<file path="src/rtl/rggen_bit_field_wfifo_if.sv">
// Register-side access bundle shared by the rggen_bit_field_* cells.
// The bit_field/slave modports face the field cell; master faces the register block.
interface rggen_bit_field_if #(
  parameter int WIDTH = 8
);
  logic             valid;
  logic [WIDTH-1:0] read_mask;
  logic [WIDTH-1:0] write_mask;
  logic [WIDTH-1:0] write_data;
  logic [WIDTH-1:0] read_data;
  logic [WIDTH-1:0] value;

  modport bit_field (
    input  valid,
    input  read_mask,
    input  write_mask,
    input  write_data,
    output read_data,
    output value
  );

  modport slave (
    input  valid,
    input  read_mask,
    input  write_mask,
    input  write_data,
    output read_data,
    output value
  );

  modport master (
    output valid,
    output read_mask,
    output write_mask,
    output write_data,
    input  read_data,
    input  value
  );
endinterface

</file>
<file path="src/rtl/rggen_bit_field_wfifo.sv">
// Software-to-hardware queued bit field: register writes push masked data into a
// DEPTH-entry FIFO that hardware drains over a valid/ready handshake.
module rggen_bit_field_wfifo #(
  parameter int WIDTH = 8,
  parameter int DEPTH = 4,
  localparam int CW   = $clog2(DEPTH + 1),
  localparam int PW   = $clog2(DEPTH)
) (
  input  logic                      i_clk,
  input  logic                      i_rst_n,
  rggen_bit_field_if.bit_field      bit_field_if,
  output logic                      o_valid,
  input  logic                      i_ready,
  output logic [WIDTH-1:0]          o_data,
  output logic [CW-1:0]             o_count,
  output logic                      o_full,
  output logic                      o_overflow
);

  logic [WIDTH-1:0] mem_q [DEPTH];
  logic [PW-1:0]    wr_ptr_q, wr_ptr_d;
  logic [PW-1:0]    rd_ptr_q, rd_ptr_d;
  logic [CW-1:0]    count_q, count_d;
  logic             overflow_q, overflow_d;

  logic             push_req;
  logic             pop;
  logic             push_ok;
  logic [WIDTH-1:0] push_data;

  assign push_req  = bit_field_if.valid && (|bit_field_if.write_mask);
  assign push_data = bit_field_if.write_data & bit_field_if.write_mask;
  assign pop       = (count_q != '0) && i_ready;
  // A pop in the same cycle frees the head slot, so a full FIFO can still accept.
  assign push_ok   = push_req && ((count_q < CW'(DEPTH)) || pop);

  always_comb begin
    wr_ptr_d   = wr_ptr_q;
    rd_ptr_d   = rd_ptr_q;
    count_d    = count_q;
    overflow_d = push_req && !push_ok;
    if (push_ok) begin
      wr_ptr_d = (wr_ptr_q == PW'(DEPTH - 1)) ? '0 : wr_ptr_q + PW'(1);
    end
    if (pop) begin
      rd_ptr_d = (rd_ptr_q == PW'(DEPTH - 1)) ? '0 : rd_ptr_q + PW'(1);
    end
    case ({push_ok, pop})
      2'b10:   count_d = count_q + CW'(1);
      2'b01:   count_d = count_q - CW'(1);
      default: count_d = count_q;
    endcase
  end

  always_ff @(posedge i_clk) begin
    if (!i_rst_n) begin
      wr_ptr_q   <= '0;
      rd_ptr_q   <= '0;
      count_q    <= '0;
      overflow_q <= 1'b0;
    end else begin
      wr_ptr_q   <= wr_ptr_d;
      rd_ptr_q   <= rd_ptr_d;
      count_q    <= count_d;
      overflow_q <= overflow_d;
    end
  end

  always_ff @(posedge i_clk) begin
    if (!i_rst_n) begin
      for (int i = 0; i < DEPTH; i++) begin
        mem_q[i] <= '0;
      end
    end else if (push_ok) begin
      mem_q[wr_ptr_q] <= push_data;
    end
  end

  assign o_valid    = (count_q != '0);
  assign o_data     = mem_q[rd_ptr_q];
  assign o_count    = count_q;
  assign o_full     = (count_q == CW'(DEPTH));
  assign o_overflow = overflow_q;

  assign bit_field_if.read_data = o_valid ? (o_data & bit_field_if.read_mask) : '0;
  assign bit_field_if.value     = o_data;

endmodule

</file>
<file path="src/flat_wrapper.sv">
// flat-port wrapper written by rule: the top's interface ports become plain ports
module rggen_bit_field_wfifo_flat 
#(
  parameter int WIDTH = 8,
  parameter int DEPTH = 4,
  localparam int CW   = $clog2(DEPTH + 1),
  localparam int PW   = $clog2(DEPTH)
)
  (i_clk, i_rst_n, o_valid, i_ready, o_data, o_count, o_full, o_overflow, bit_field_if_valid, bit_field_if_read_mask, bit_field_if_write_mask, bit_field_if_write_data, bit_field_if_read_data, bit_field_if_value);
  rggen_bit_field_if #(.WIDTH(WIDTH)) bit_field_if_i ();
  input  logic i_clk;
  input  logic i_rst_n;
  output logic o_valid;
  input  logic i_ready;
  output logic [WIDTH-1:0] o_data;
  output logic [CW-1:0] o_count;
  output logic o_full;
  output logic o_overflow;
  input wire logic [$bits(bit_field_if_i.valid)-1:0] bit_field_if_valid;
  input wire logic [$bits(bit_field_if_i.read_mask)-1:0] bit_field_if_read_mask;
  input wire logic [$bits(bit_field_if_i.write_mask)-1:0] bit_field_if_write_mask;
  input wire logic [$bits(bit_field_if_i.write_data)-1:0] bit_field_if_write_data;
  output wire logic [$bits(bit_field_if_i.read_data)-1:0] bit_field_if_read_data;
  output wire logic [$bits(bit_field_if_i.value)-1:0] bit_field_if_value;
  assign bit_field_if_i.valid = bit_field_if_valid;
  assign bit_field_if_i.read_mask = bit_field_if_read_mask;
  assign bit_field_if_i.write_mask = bit_field_if_write_mask;
  assign bit_field_if_i.write_data = bit_field_if_write_data;
  assign bit_field_if_read_data = bit_field_if_i.read_data;
  assign bit_field_if_value = bit_field_if_i.value;
  rggen_bit_field_wfifo #(.WIDTH(WIDTH), .DEPTH(DEPTH)) u_core (.i_clk(i_clk), .i_rst_n(i_rst_n), .bit_field_if(bit_field_if_i), .o_valid(o_valid), .i_ready(i_ready), .o_data(o_data), .o_count(o_count), .o_full(o_full), .o_overflow(o_overflow));
endmodule
</file>
<file path="config.mk">
export PLATFORM = asap7
export DESIGN_NAME = rggen_bit_field_wfifo_flat
export DESIGN_NICKNAME = d
export VERILOG_FILES = /design/src/rtl/rggen_bit_field_wfifo_if.sv /design/src/rtl/rggen_bit_field_wfifo.sv /design/src/flat_wrapper.sv
export SDC_FILE = /design/constraint.sdc
export NUM_CORES = 1
export LEC_CHECK = 0
export ABC_AREA = 1
export BUFFER_PORTS_ARGS = -buffer_cell BUFx2_ASAP7_75t_R
export CORE_MARGIN = 1.2
export CORE_UTILIZATION = 40
export CORNER = WC
export DETAILED_ROUTE_END_ITERATION = 7
export GPL_ROUTABILITY_DRIVEN = 0
export HOLD_SLACK_MARGIN = 15.0
export SLEW_MARGIN = 20
export SYNTH_ARGS = -nofsm -noshare
export SYNTH_HDL_FRONTEND = slang
export SYNTH_SLANG_ARGS = --single-unit
</file>
<file path="constraint.sdc">
# times in ps, capacitances in fF
create_clock -name i_clk -period 419 [get_ports i_clk]
set_clock_uncertainty 5 [all_clocks]
set_input_delay 41.9 -clock i_clk [delete_from_list [all_inputs] [get_ports i_clk]]
set_output_delay 41.9 -clock i_clk [all_outputs]
set_load 2 [all_outputs]
</file>
==> metrics.md, run 1 <==
| Metric | Value |
|---|---|
| Outcome | complete, but fails checks |
| Failing checks | setup timing |
| Clk slew on worst S/H paths | 63 ps |
| Final net count | 383 |
| Arr. time, crit path | 403 ps |
| Post-route ant nets | 0 |
| Syn Nets | 313 |
| Data required, critical path | 372 ps |
| Worst-Skew Late Latency | 83 ps |
| Clock network power share | 16.3% |
| Most common cell on crit path | AO21x1 |
| Setup crit end kind | output pin |
| Via count | 2,429 |
| First drt pass iteration count | 3 |
| H-tree Lvls | 2 |
| First-pass GRT wire length | 1100 µm |
| #FFs+latches synth | 42 |
| List of most frequent post-synthesis cells | 53 x NAND2x1, 50 x INVx1, 42 x DFFHQNx1, 35 x OAI21x1, 34 x AO21x1 |
| Crit Path Max Fanout | 13 |
| Yosys warns | 1 |
| Drt wl/cell | 1.60 µm |
| PortBufs | 57 |
| Number of global-route vias before repair | 2,347 |
| Slew Limit Fails | 0 |
| Power Density | 6680 mW/mm² |
| Hold_ws | 28.5 ps |
| DIE WIDTH | 11.5 µm |
| IO Pins | 58 |
| Worst Tran Pin Value | 176 ps |
| Unique masters post-synth | 20 |
| Peak VDD IR | 1.62 mV |
| Area occupied by registers | 12.2 µm² |
| CTS tree | done |
| Worst Hold Class | primary input to register |
| Yosys top cell by area | DFFHQNx1 |
| Hpwl dp | 507 µm |
| Post-synth top area share | 37.0% |
| Sequential power share | 40.2% |
| Number of max-cap violations | 0 |
| Final Cycle Share | 107% |
| Final Setup Violations | 8 |
| # diodes | 0 |
| Cell count after synthesis | 285 |
| Pin count of the biggest net entering global routing | 17 |
| Worst setup path class | register to output pin |
| Mapped cell area | 33.1 µm² |
| DR vias/cell | 5.76 |
| RSZ-0062 raised after global routing | true |
| Remaining DRCs | 0 |
| Async S/R FF share, synth | 0% |
| Chip Height | 11.5 µm |
| Worst rel slew slack | 44.9% |
| Combinational group share of total power | 43.5% |
| Most common cell in the netlist | NAND2x1 |
| Crit start category | register |
| TritonCTS Sinks | 42 |
| Filler cells | 471 |
| Final WS setup | -31.0 ps |
| Syn_area_per_cell | 0.116 µm² |
| Tmin final | 450 ps |
| Sw Pwr | 0.000101 W |
| Ys flop type | DFFHQNx1 |
| Initial Utilization | 41.2% |
| Leakage | 522 nW |
| Final Hold Fails | 0 |
| CTS Root Cell | BUFx2 |
| Global router's overall resource usage | 6.38% |
| Switching portion of total power | 37.2% |
| Site Rows | 33 |
| Multi-input logic area | 17.7 µm² |
| Congestion Overflow GR | 0 |
| Area Overhead vs Synth | 22.6% |
| Die area | 132 µm² |
| Area contributors post-synth | DFFHQNx1 37%, NAND2x1 14%, OAI21x1 12% |
| Core area | 80.4 µm² |
| Share of cells above drive strength 1 | 29.5% |
| Initial detailed-routing violation count | 51 |
| DRT Wirelength | 675 µm |
| Cell-internal power | 0.000170 W |
| Final core occ | 50.5% |
| F_max | 2.22 GHz |
| Cell chain of the critical path | BUFx6f -> AO21x1 -> AO21x1 -> NAND2x1 -> AND3x1 -> BUFx3 |
| CTS buffer count | 5 |
| Clock buffer depth | 2 |
| CP max-delay cell | DFFHQNx1 |
| Seq/Total Area, Yosys | 37.0% |
| Delay of the slowest cell on the worst path | 108 ps |
stage by stage:
stage | area [µm²] | std cells | TNS [ps] | total power, W | setup WS [ps]
6_report | 40.6 | 422 | -241 | 0.000271 | -31.0
4_1_cts | 40.3 | 420 | -252 | 0.000269 | -31.9
3_3_place_gp | 38.8 | 403 | 0 | 0.000222 | 44.3
5_1_grt | 40.6 | 422 | -544 | 0.000281 | -47.0
3_5_place_dp | 38.8 | 403 | 0 | 0.000222 | 40.2
2_1_floorplan | 33.1 | 285 | 0 | 0.000195 | 14.1
routing by layer:
metal  wire length, µm  track usage (%)  vias up
M4                  65             2.80       27
M1                   -                -     1032
M2                 276             14.1     1259
M6                   0                0        0
M3                 308             12.4      111
M5                  24             1.87        0
M7                   0                0        -
placed cells by master (no fill, tap or decap):
cell type  netlist  final
NOR3x1           1      1
INVx3            0      2
NOR2x1           8      8
BUFx3            0     21
OR3x1            2      2
AO21x1          34     34
NOR2x2           3      3
INVx1           50     48
NAND2x2          1      1
AND3x1          15     15
BUFx2           11     59
BUFx6f           1      1
AND2x4           1      1
DFFHQNx1        42     42
BUFx5            0      1
NAND2x1         53     53
OR2x2            1      1
NAND3x1          3      3
INVx2            1      2
OAI21x1         35     35
AOI21x1         10     10
AND2x2          12     12
OA21x2           1      1
flip-flops by register name (all words and copies together) (netlist names), named ones only:
register           flops
u_core.mem_q          32
u_core.rd_ptr_q        2
u_core.wr_ptr_q        2
u_core.o_count         3
u_core.o_overflow      1
critical path, delay by kind of cell, from the launching register on:
kind / cells / cell delay (ps)
AO/OA/AOI/OAI: 2 / 70
buffers and inverters: 2 / 75
flip-flops: 1 / 108
AND/OR/NAND/NOR: 2 / 68
layout make-up:
class | count | share of cell area, %
Multi-Input combinational cell | 180 | 43.5
Sequential cell | 42 | 30.2
Timing Repair Buffer | 75 | 14.5
Inverter | 51 | 5.64
Tap cell | 66 | 4.74
Clock buffer | 7 | 1.26
Clock inverter | 1 | 0.180
final timing paths:
| check | startpoint | endpoint | slack [ps] | depth (start not counted) |
|---|---|---|---|---|
| worst min register to register | u_core.o_count[2] | u_core.o_count[2] | 87 | 1 |
| worst min-delay path | bit_field_if_write_data[5] | u_core.mem_q[0][5] | 28 | 4 |
| worst max register to register | u_core.o_count[2] | u_core.mem_q[0][1] | 33 | 5 |
| worst max-delay path | register | bit_field_if_read_data[7] | -31 | 6 |
cell families (layout without fill, tap and decap cells):
| logic type | count (synthesis) | in the layout | synth area share (%) |
|---|---|---|---|
| AOI/OAI and AO/OA | 80 | 80 | 25.2 |
| buffers and inverters | 63 | 134 | 9.65 |
| and+or+nand+nor | 100 | 100 | 28.2 |
| DFF | 42 | 42 | 37.0 |
repair_timing:
| item | 4_1_cts | 5_1_grt |
|---|---|---|
| setup buffers | 4 | 2 |
| resized for setup | 15 | 11 |
| setup endpoints to repair | 25 | 24 |
| pin swaps | 1 | 1 |
| endpoints found under the hold margin | 7 | 0 |
| hold buffers | 5 | 0 |
power groups by stage:
stage | clock network [W] | registers [W] | logic (W)
after CTS | 0.0000449 | 0.000109 | 0.000115
after floorplan | 0 | 0.000113 | 0.0000814
after global routing | 0.0000473 | 0.000109 | 0.000124
after detailed placement | 0 | 0.000113 | 0.000110
final | 0.0000441 | 0.000109 | 0.000118
after global placement | 0 | 0.000113 | 0.000109
Power figures use the tool's default switching activity.
==> inputs of run 2 (changes only) <==
Settings changed: CORE_MARGIN 1.2 to 1.
==> metrics.md, run 2 (synthesis results as in run 1) <==
| Metric | Value |
|---|---|
| Outcome | complete, but fails checks |
| Failing checks | setup timing |
| Cell Area, Placed | 38.9 µm² |
| IO Pins | 58 |
| Initial Utilization | 41.2% |
| Site Rows | 33 |
| Remaining DRCs | 0 |
| Worst Tran Pin Value | 167 ps |
| TritonCTS Sinks | 42 |
| Largest Register | u_core.mem_q |
| Final Setup Violations | 24 |
| Slew Limit Fails | 0 |
| Congestion Overflow GR | 0 |
| Filler cells | 462 |
| Peak VDD IR | 1.70 mV |
| Pin count of the biggest net entering global routing | 18 |
| Leakage | 587 nW |
| F_max | 2.21 GHz |
| Worst-Skew Late Latency | 80 ps |
| DR WL M3 | 332 µm |
| Number of max-cap violations | 0 |
| M4 WL | 66 µm |
| Arr. time, crit path | 405 ps |
| Drt wl/cell | 1.58 µm |
| DIE WIDTH | 11.1 µm |
| Crit start category | register |
| Clock buffer depth | 2 |
| Routed length on M2 | 264 µm |
| Initial detailed-routing violation count | 27 |
| RSZ-0062 raised after global routing | true |
| Crit Path Max Fanout | 8 |
| Largest register FFs | 32 |
| DRT Wirelength | 683 µm |
| Via count | 2,462 |
| CTS buffer count | 5 |
| Data required, critical path | 372 ps |
| Setup crit end kind | output pin |
| Clk slew on worst S/H paths | 57 ps |
| Commonest non-fill, non-tap cells in the layout | 53 x NAND2x1, 49 x BUFx2, 48 x INVx1 |
| Final net count | 392 |
| First drt pass iteration count | 2 |
| PortBufs | 57 |
| Worst slack, placed | 44.1 ps |
| Hpwl dp | 492 µm |
| Area Overhead vs Synth | 28.4% |
| Hold_ws | 29.5 ps |
| # diodes | 0 |
| Final WS setup | -33.0 ps |
| Chip Height | 11.1 µm |
| Power Density | 6950 mW/mm² |
| Final Hold Fails | 0 |
| Fin area | 42.5 µm² |
| Final Cycle Share | 108% |
| Core area | 80.4 µm² |
| Die area | 123 µm² |
| Number of global-route vias before repair | 2,359 |
| Worst Hold Class | primary input to register |
| Share of cells above drive strength 1 | 31.2% |
| CTS Root Cell | BUFx2 |
| Post-route ant nets | 0 |
| Worst rel slew slack | 47.8% |
| DR vias/cell | 5.71 |
| H-tree Lvls | 2 |
| Global router's overall resource usage | 6.95% |
| Worst setup path class | register to output pin |
| CTS tree | done |
| Tmin final | 452 ps |
| First-pass GRT wire length | 1090 µm |
| Commonest non-fill, non-tap cell in the layout | NAND2x1 |
[run 2: cell count changes in the layout (fill, tap and decap cells not counted), sizes merged]
cell	delta
INV	+1
BUF	+8
[run 2: final timing paths]
path                                         start                   endpoint  slack [ps]  cells after the start
worst max-delay path                      register  bit_field_if_read_data[1]         -33                      6
worst min-delay path            bit_field_if_valid          u_core.o_overflow          29                      5
worst max register to register   u_core.o_count[2]         u_core.mem_q[2][4]          39                      5
worst min register to register   u_core.o_count[2]          u_core.o_count[2]          88                      1
[run 2: layer usage]
metal	vias to the layer above	share of wire, %	GRT usage, %
M4	29	9.7	2.79
M5	0	2.9	1.81
M1	1050	-	-
M3	127	49	14.4
M6	0	0	0
M2	1256	39	14.6
M7	-	0	0
[run 2: critical path, stage by stage (launching register included)]
cell	delay, ps
DFFHQNx1	116
BUFx6f	47
AO21x1	33
AO21x1	35
NAND2x1	23
AND3x1	40
BUFx3	30
[run 2: layout make-up]
cell class                      instances  area, µm²  share of cell area [%]
Timing Repair Buffer                   83       7.73                    18.2
Tap cell                               66       1.92                    4.53
Multi-Input combinational cell        180       17.7                    41.6
Inverter                               51       2.29                    5.39
Sequential cell                        42       12.2                    28.8
Clock inverter                          1     0.0729                   0.172
Timing Repair inverter                  1     0.0583                   0.137
Clock buffer                            7      0.510                    1.20
[run 2: timing repair]
| item | in CTS | in global routing |
|---|---|---|
| gates cloned | 2 | 0 |
| hold endpoints to repair | 7 | 0 |
| endpoints found under the setup margin | 25 | 24 |
| setup buffers | 14 | 0 |
| pin swaps | 13 | 18 |
| gates resized for setup | 48 | 10 |
| hold buffers | 3 | 0 |
[run 2: power breakdown]
| part | total (W) | switching [W] | internal [W] |
|---|---|---|---|
| combinational | 0.000143 | 0.0000697 | 0.0000727 |
| sequential | 0.000109 | 0.00000569 | 0.000103 |
| clock | 0.0000433 | 0.0000293 | 0.0000140 |
| total | 0.000295 | 0.000105 | 0.000190 |
[run 2: through the flow]
step	power [W]	setup TNS (ps)	utilization (%)	cells
global placement	0.000222	0	48.4	404
global route	0.000306	-1013	52.9	431
detailed placement	0.000222	0	48.4	404
CTS	0.000291	-594	52.4	431
finish	0.000295	-560	52.9	431
floorplan	0.000195	0	-	285
==> inputs of run 3 (changes only) <==
--- a/config.mk
+++ b/config.mk
@@ -7,3 +7,2 @@
 export LEC_CHECK = 0
-export ABC_AREA = 1
 export BUFFER_PORTS_ARGS = -buffer_cell BUFx2_ASAP7_75t_R
@@ -15,3 +14,2 @@
 export HOLD_SLACK_MARGIN = 15.0
-export SLEW_MARGIN = 20
 export SYNTH_ARGS = -nofsm -noshare
--- a/constraint.sdc
+++ b/constraint.sdc
@@ -5,2 +5,2 @@
 set_output_delay 41.9 -clock i_clk [all_outputs]
-set_load 2 [all_outputs]
+set_load 5 [all_outputs]
==> metrics.md, run 3 <==
| Metric | Value |
|---|---|
| Outcome | complete, but fails checks |
| Failing checks | setup timing |
| Syn Nets | 277 |
| Worst-Skew Late Latency | 79 ps |
| Commonest non-fill, non-tap cells in the layout | 82 x BUFx2, 41 x DFFHQNx1, 27 x INVx1 |
| Via count | 2,452 |
| Leakage | 536 nW |
| Area contributors post-synth | DFFHQNx1 39%, OAI22x1 7.4%, AND3x1 5.8% |
| Arr. time, crit path | 421 ps |
| DR vias/cell | 6.27 |
| Final Setup Violations | 24 |
| Final net count | 354 |
| RSZ-0062 raised after global routing | true |
| Crit Path Max Fanout | 16 |
| Post-CTS setup buffer count | 0 |
| Largest Register | u_core.mem_q |
| Yosys warns | 1 |
| #FFs+latches synth | 42 |
| Seq/Total Area, Yosys | 38.8% |
| Remaining DRCs | 0 |
| Ys flop type | DFFHQNx1 |
| Worst Tran Pin Value | 171 ps |
| CTS buffer count | 5 |
| Syn_area_per_cell | 0.127 µm² |
| Worst slack, placed | 40.8 ps |
| Final Hold Fails | 0 |
| F_max | 2.14 GHz |
| Site Rows | 32 |
| Chip Height | 10.9 µm |
| Clk slew on worst S/H paths | 59 ps |
| DIE WIDTH | 10.9 µm |
| Worst setup path class | register to output pin |
| First-pass GRT wire length | 1090 µm |
| Worst rel slew slack | 46.6% |
| Final Cycle Share | 112% |
| CTS Root Cell | BUFx2 |
| Crit start category | register |
| Total power | 0.000195 W |
| Congestion Overflow GR | 0 |
| Slew Limit Fails | 0 |
| Power Density | 4940 mW/mm² |
| Initial Utilization | 41.3% |
| H-tree Lvls | 2 |
| Drt wl/cell | 1.73 µm |
| Area Overhead vs Synth | 24.8% |
| List of most frequent post-synthesis cells | 42 x DFFHQNx1, 27 x INVx1, 25 x BUFx2, 21 x AND3x1, 21 x AO21x1 |
| Die area | 118 µm² |
| DRT Wirelength | 676 µm |
| Unique masters post-synth | 29 |
| Pin count of the biggest net entering global routing | 33 |
| Tmin final | 468 ps |
| Reg2reg setup slack | 25 ps |
| Share of cells above drive strength 1 | 44.0% |
| First drt pass iteration count | 3 |
| Largest register FFs | 32 |
| Peak VDD IR | 1.53 mV |
| CTS tree | done |
| Worst Hold Class | primary input to register |
| Post-route ant nets | 0 |
| Number of max-cap violations | 0 |
| Post-synth top area share | 38.8% |
| Most common cell in the netlist | DFFHQNx1 |
| Data required, critical path | 372 ps |
| Commonest non-fill, non-tap cell in the layout | BUFx2 |
| Initial detailed-routing violation count | 59 |
| PortBufs | 57 |
| # diodes | 0 |
| Clock buffer depth | 2 |
| Core area | 76.5 µm² |
| Cell count after synthesis | 249 |
| Number of global-route vias before repair | 2,396 |
| Setup crit end kind | output pin |
| Mapped cell area | 31.6 µm² |
| Global router's overall resource usage | 6.95% |
| IO Pins | 58 |
| Async S/R FF share, synth | 0% |
| Yosys top cell by area | DFFHQNx1 |
| Final WS setup | -49.3 ps |
| Hpwl dp | 484 µm |
| TritonCTS Sinks | 42 |
-- run 3: report_power, final --
group	total (W)	switching [W]	internal, W
registers	0.000101	0.00000263	0.0000984
clock network	0.0000434	0.0000294	0.0000140
logic	0.0000501	0.0000285	0.0000212
total	0.000195	0.0000605	0.000134
-- run 3: final timing paths --
| kind | from | end | depth (start not counted) |
|---|---|---|---|
| hold reg to reg | u_core.mem_q[2][5] | u_core.mem_q[2][5] | 1 |
| setup / recovery | register | bit_field_if_read_data[2] | 5 |
| setup reg to reg | u_core.o_count[2] | u_core.mem_q[0][4] | 5 |
| hold / removal | bit_field_if_write_data[2] | u_core.mem_q[1][2] | 4 |
-- run 3: cells by family after synthesis --
logic type / after synthesis / share of synthesized area [%]
simple gates: 74 / 21.0
buf+inv: 58 / 11.9
xor+xnor: 2 / 1.02
compound gates: 73 / 27.3
flops: 42 / 38.8
-- run 3: routing by layer --
metal	track usage, %	wire length (µm)	up-vias
M1	-	-	1002
M2	15.4	274	1296
M3	13.9	323	122
M4	2.44	54	32
M5	2.05	24	0
M6	0	0	0
M7	0	0	-
-- run 3: layout make-up --
class	instances	area (µm²)
fill	447	37.1
multi-input combinational	149	15.6
sequential	42	12.3
timing repair buffer	100	7.86
tap	64	1.87
inverter	28	1.25
clock buffer	7	0.510
clock inverter	1	0.0729
-- run 3: what timing repair did --
| action | CTS | global route |
|---|---|---|
| setup endpoints to repair | 24 | 24 |
| endpoints found under the hold margin | 36 | 5 |
| hold buffers | 34 | 3 |
| cloned | 0 | 1 |
| gates resized for setup | 22 | 4 |
-- run 3: per-stage QoR --
stage / instances / utilization [%] / setup TNS, ps / instance area [µm²] / hold WS (ps)
6_report: 391 / 51.5 / -705 / 39.4 / 20.7
5_1_grt: 391 / 51.5 / -1015 / 39.4 / 15.6
3_5_place_dp: 345 / 46.5 / 0 / 35.6 / 76.1
2_1_floorplan: 249 / - / 0 / 31.6 / 47.7
3_3_place_gp: 345 / 46.5 / 0 / 35.6 / 75.6
4_1_cts: 387 / 51.0 / -523 / 39.0 / 16.6
-- run 3: critical path, cell delays in order, from the launching register on --
cell	delay [ps]
DFFHQNx2	120
BUFx4f	56
OA211x2	55
AO21x1	43
AND3x1	29
BUFx3	35
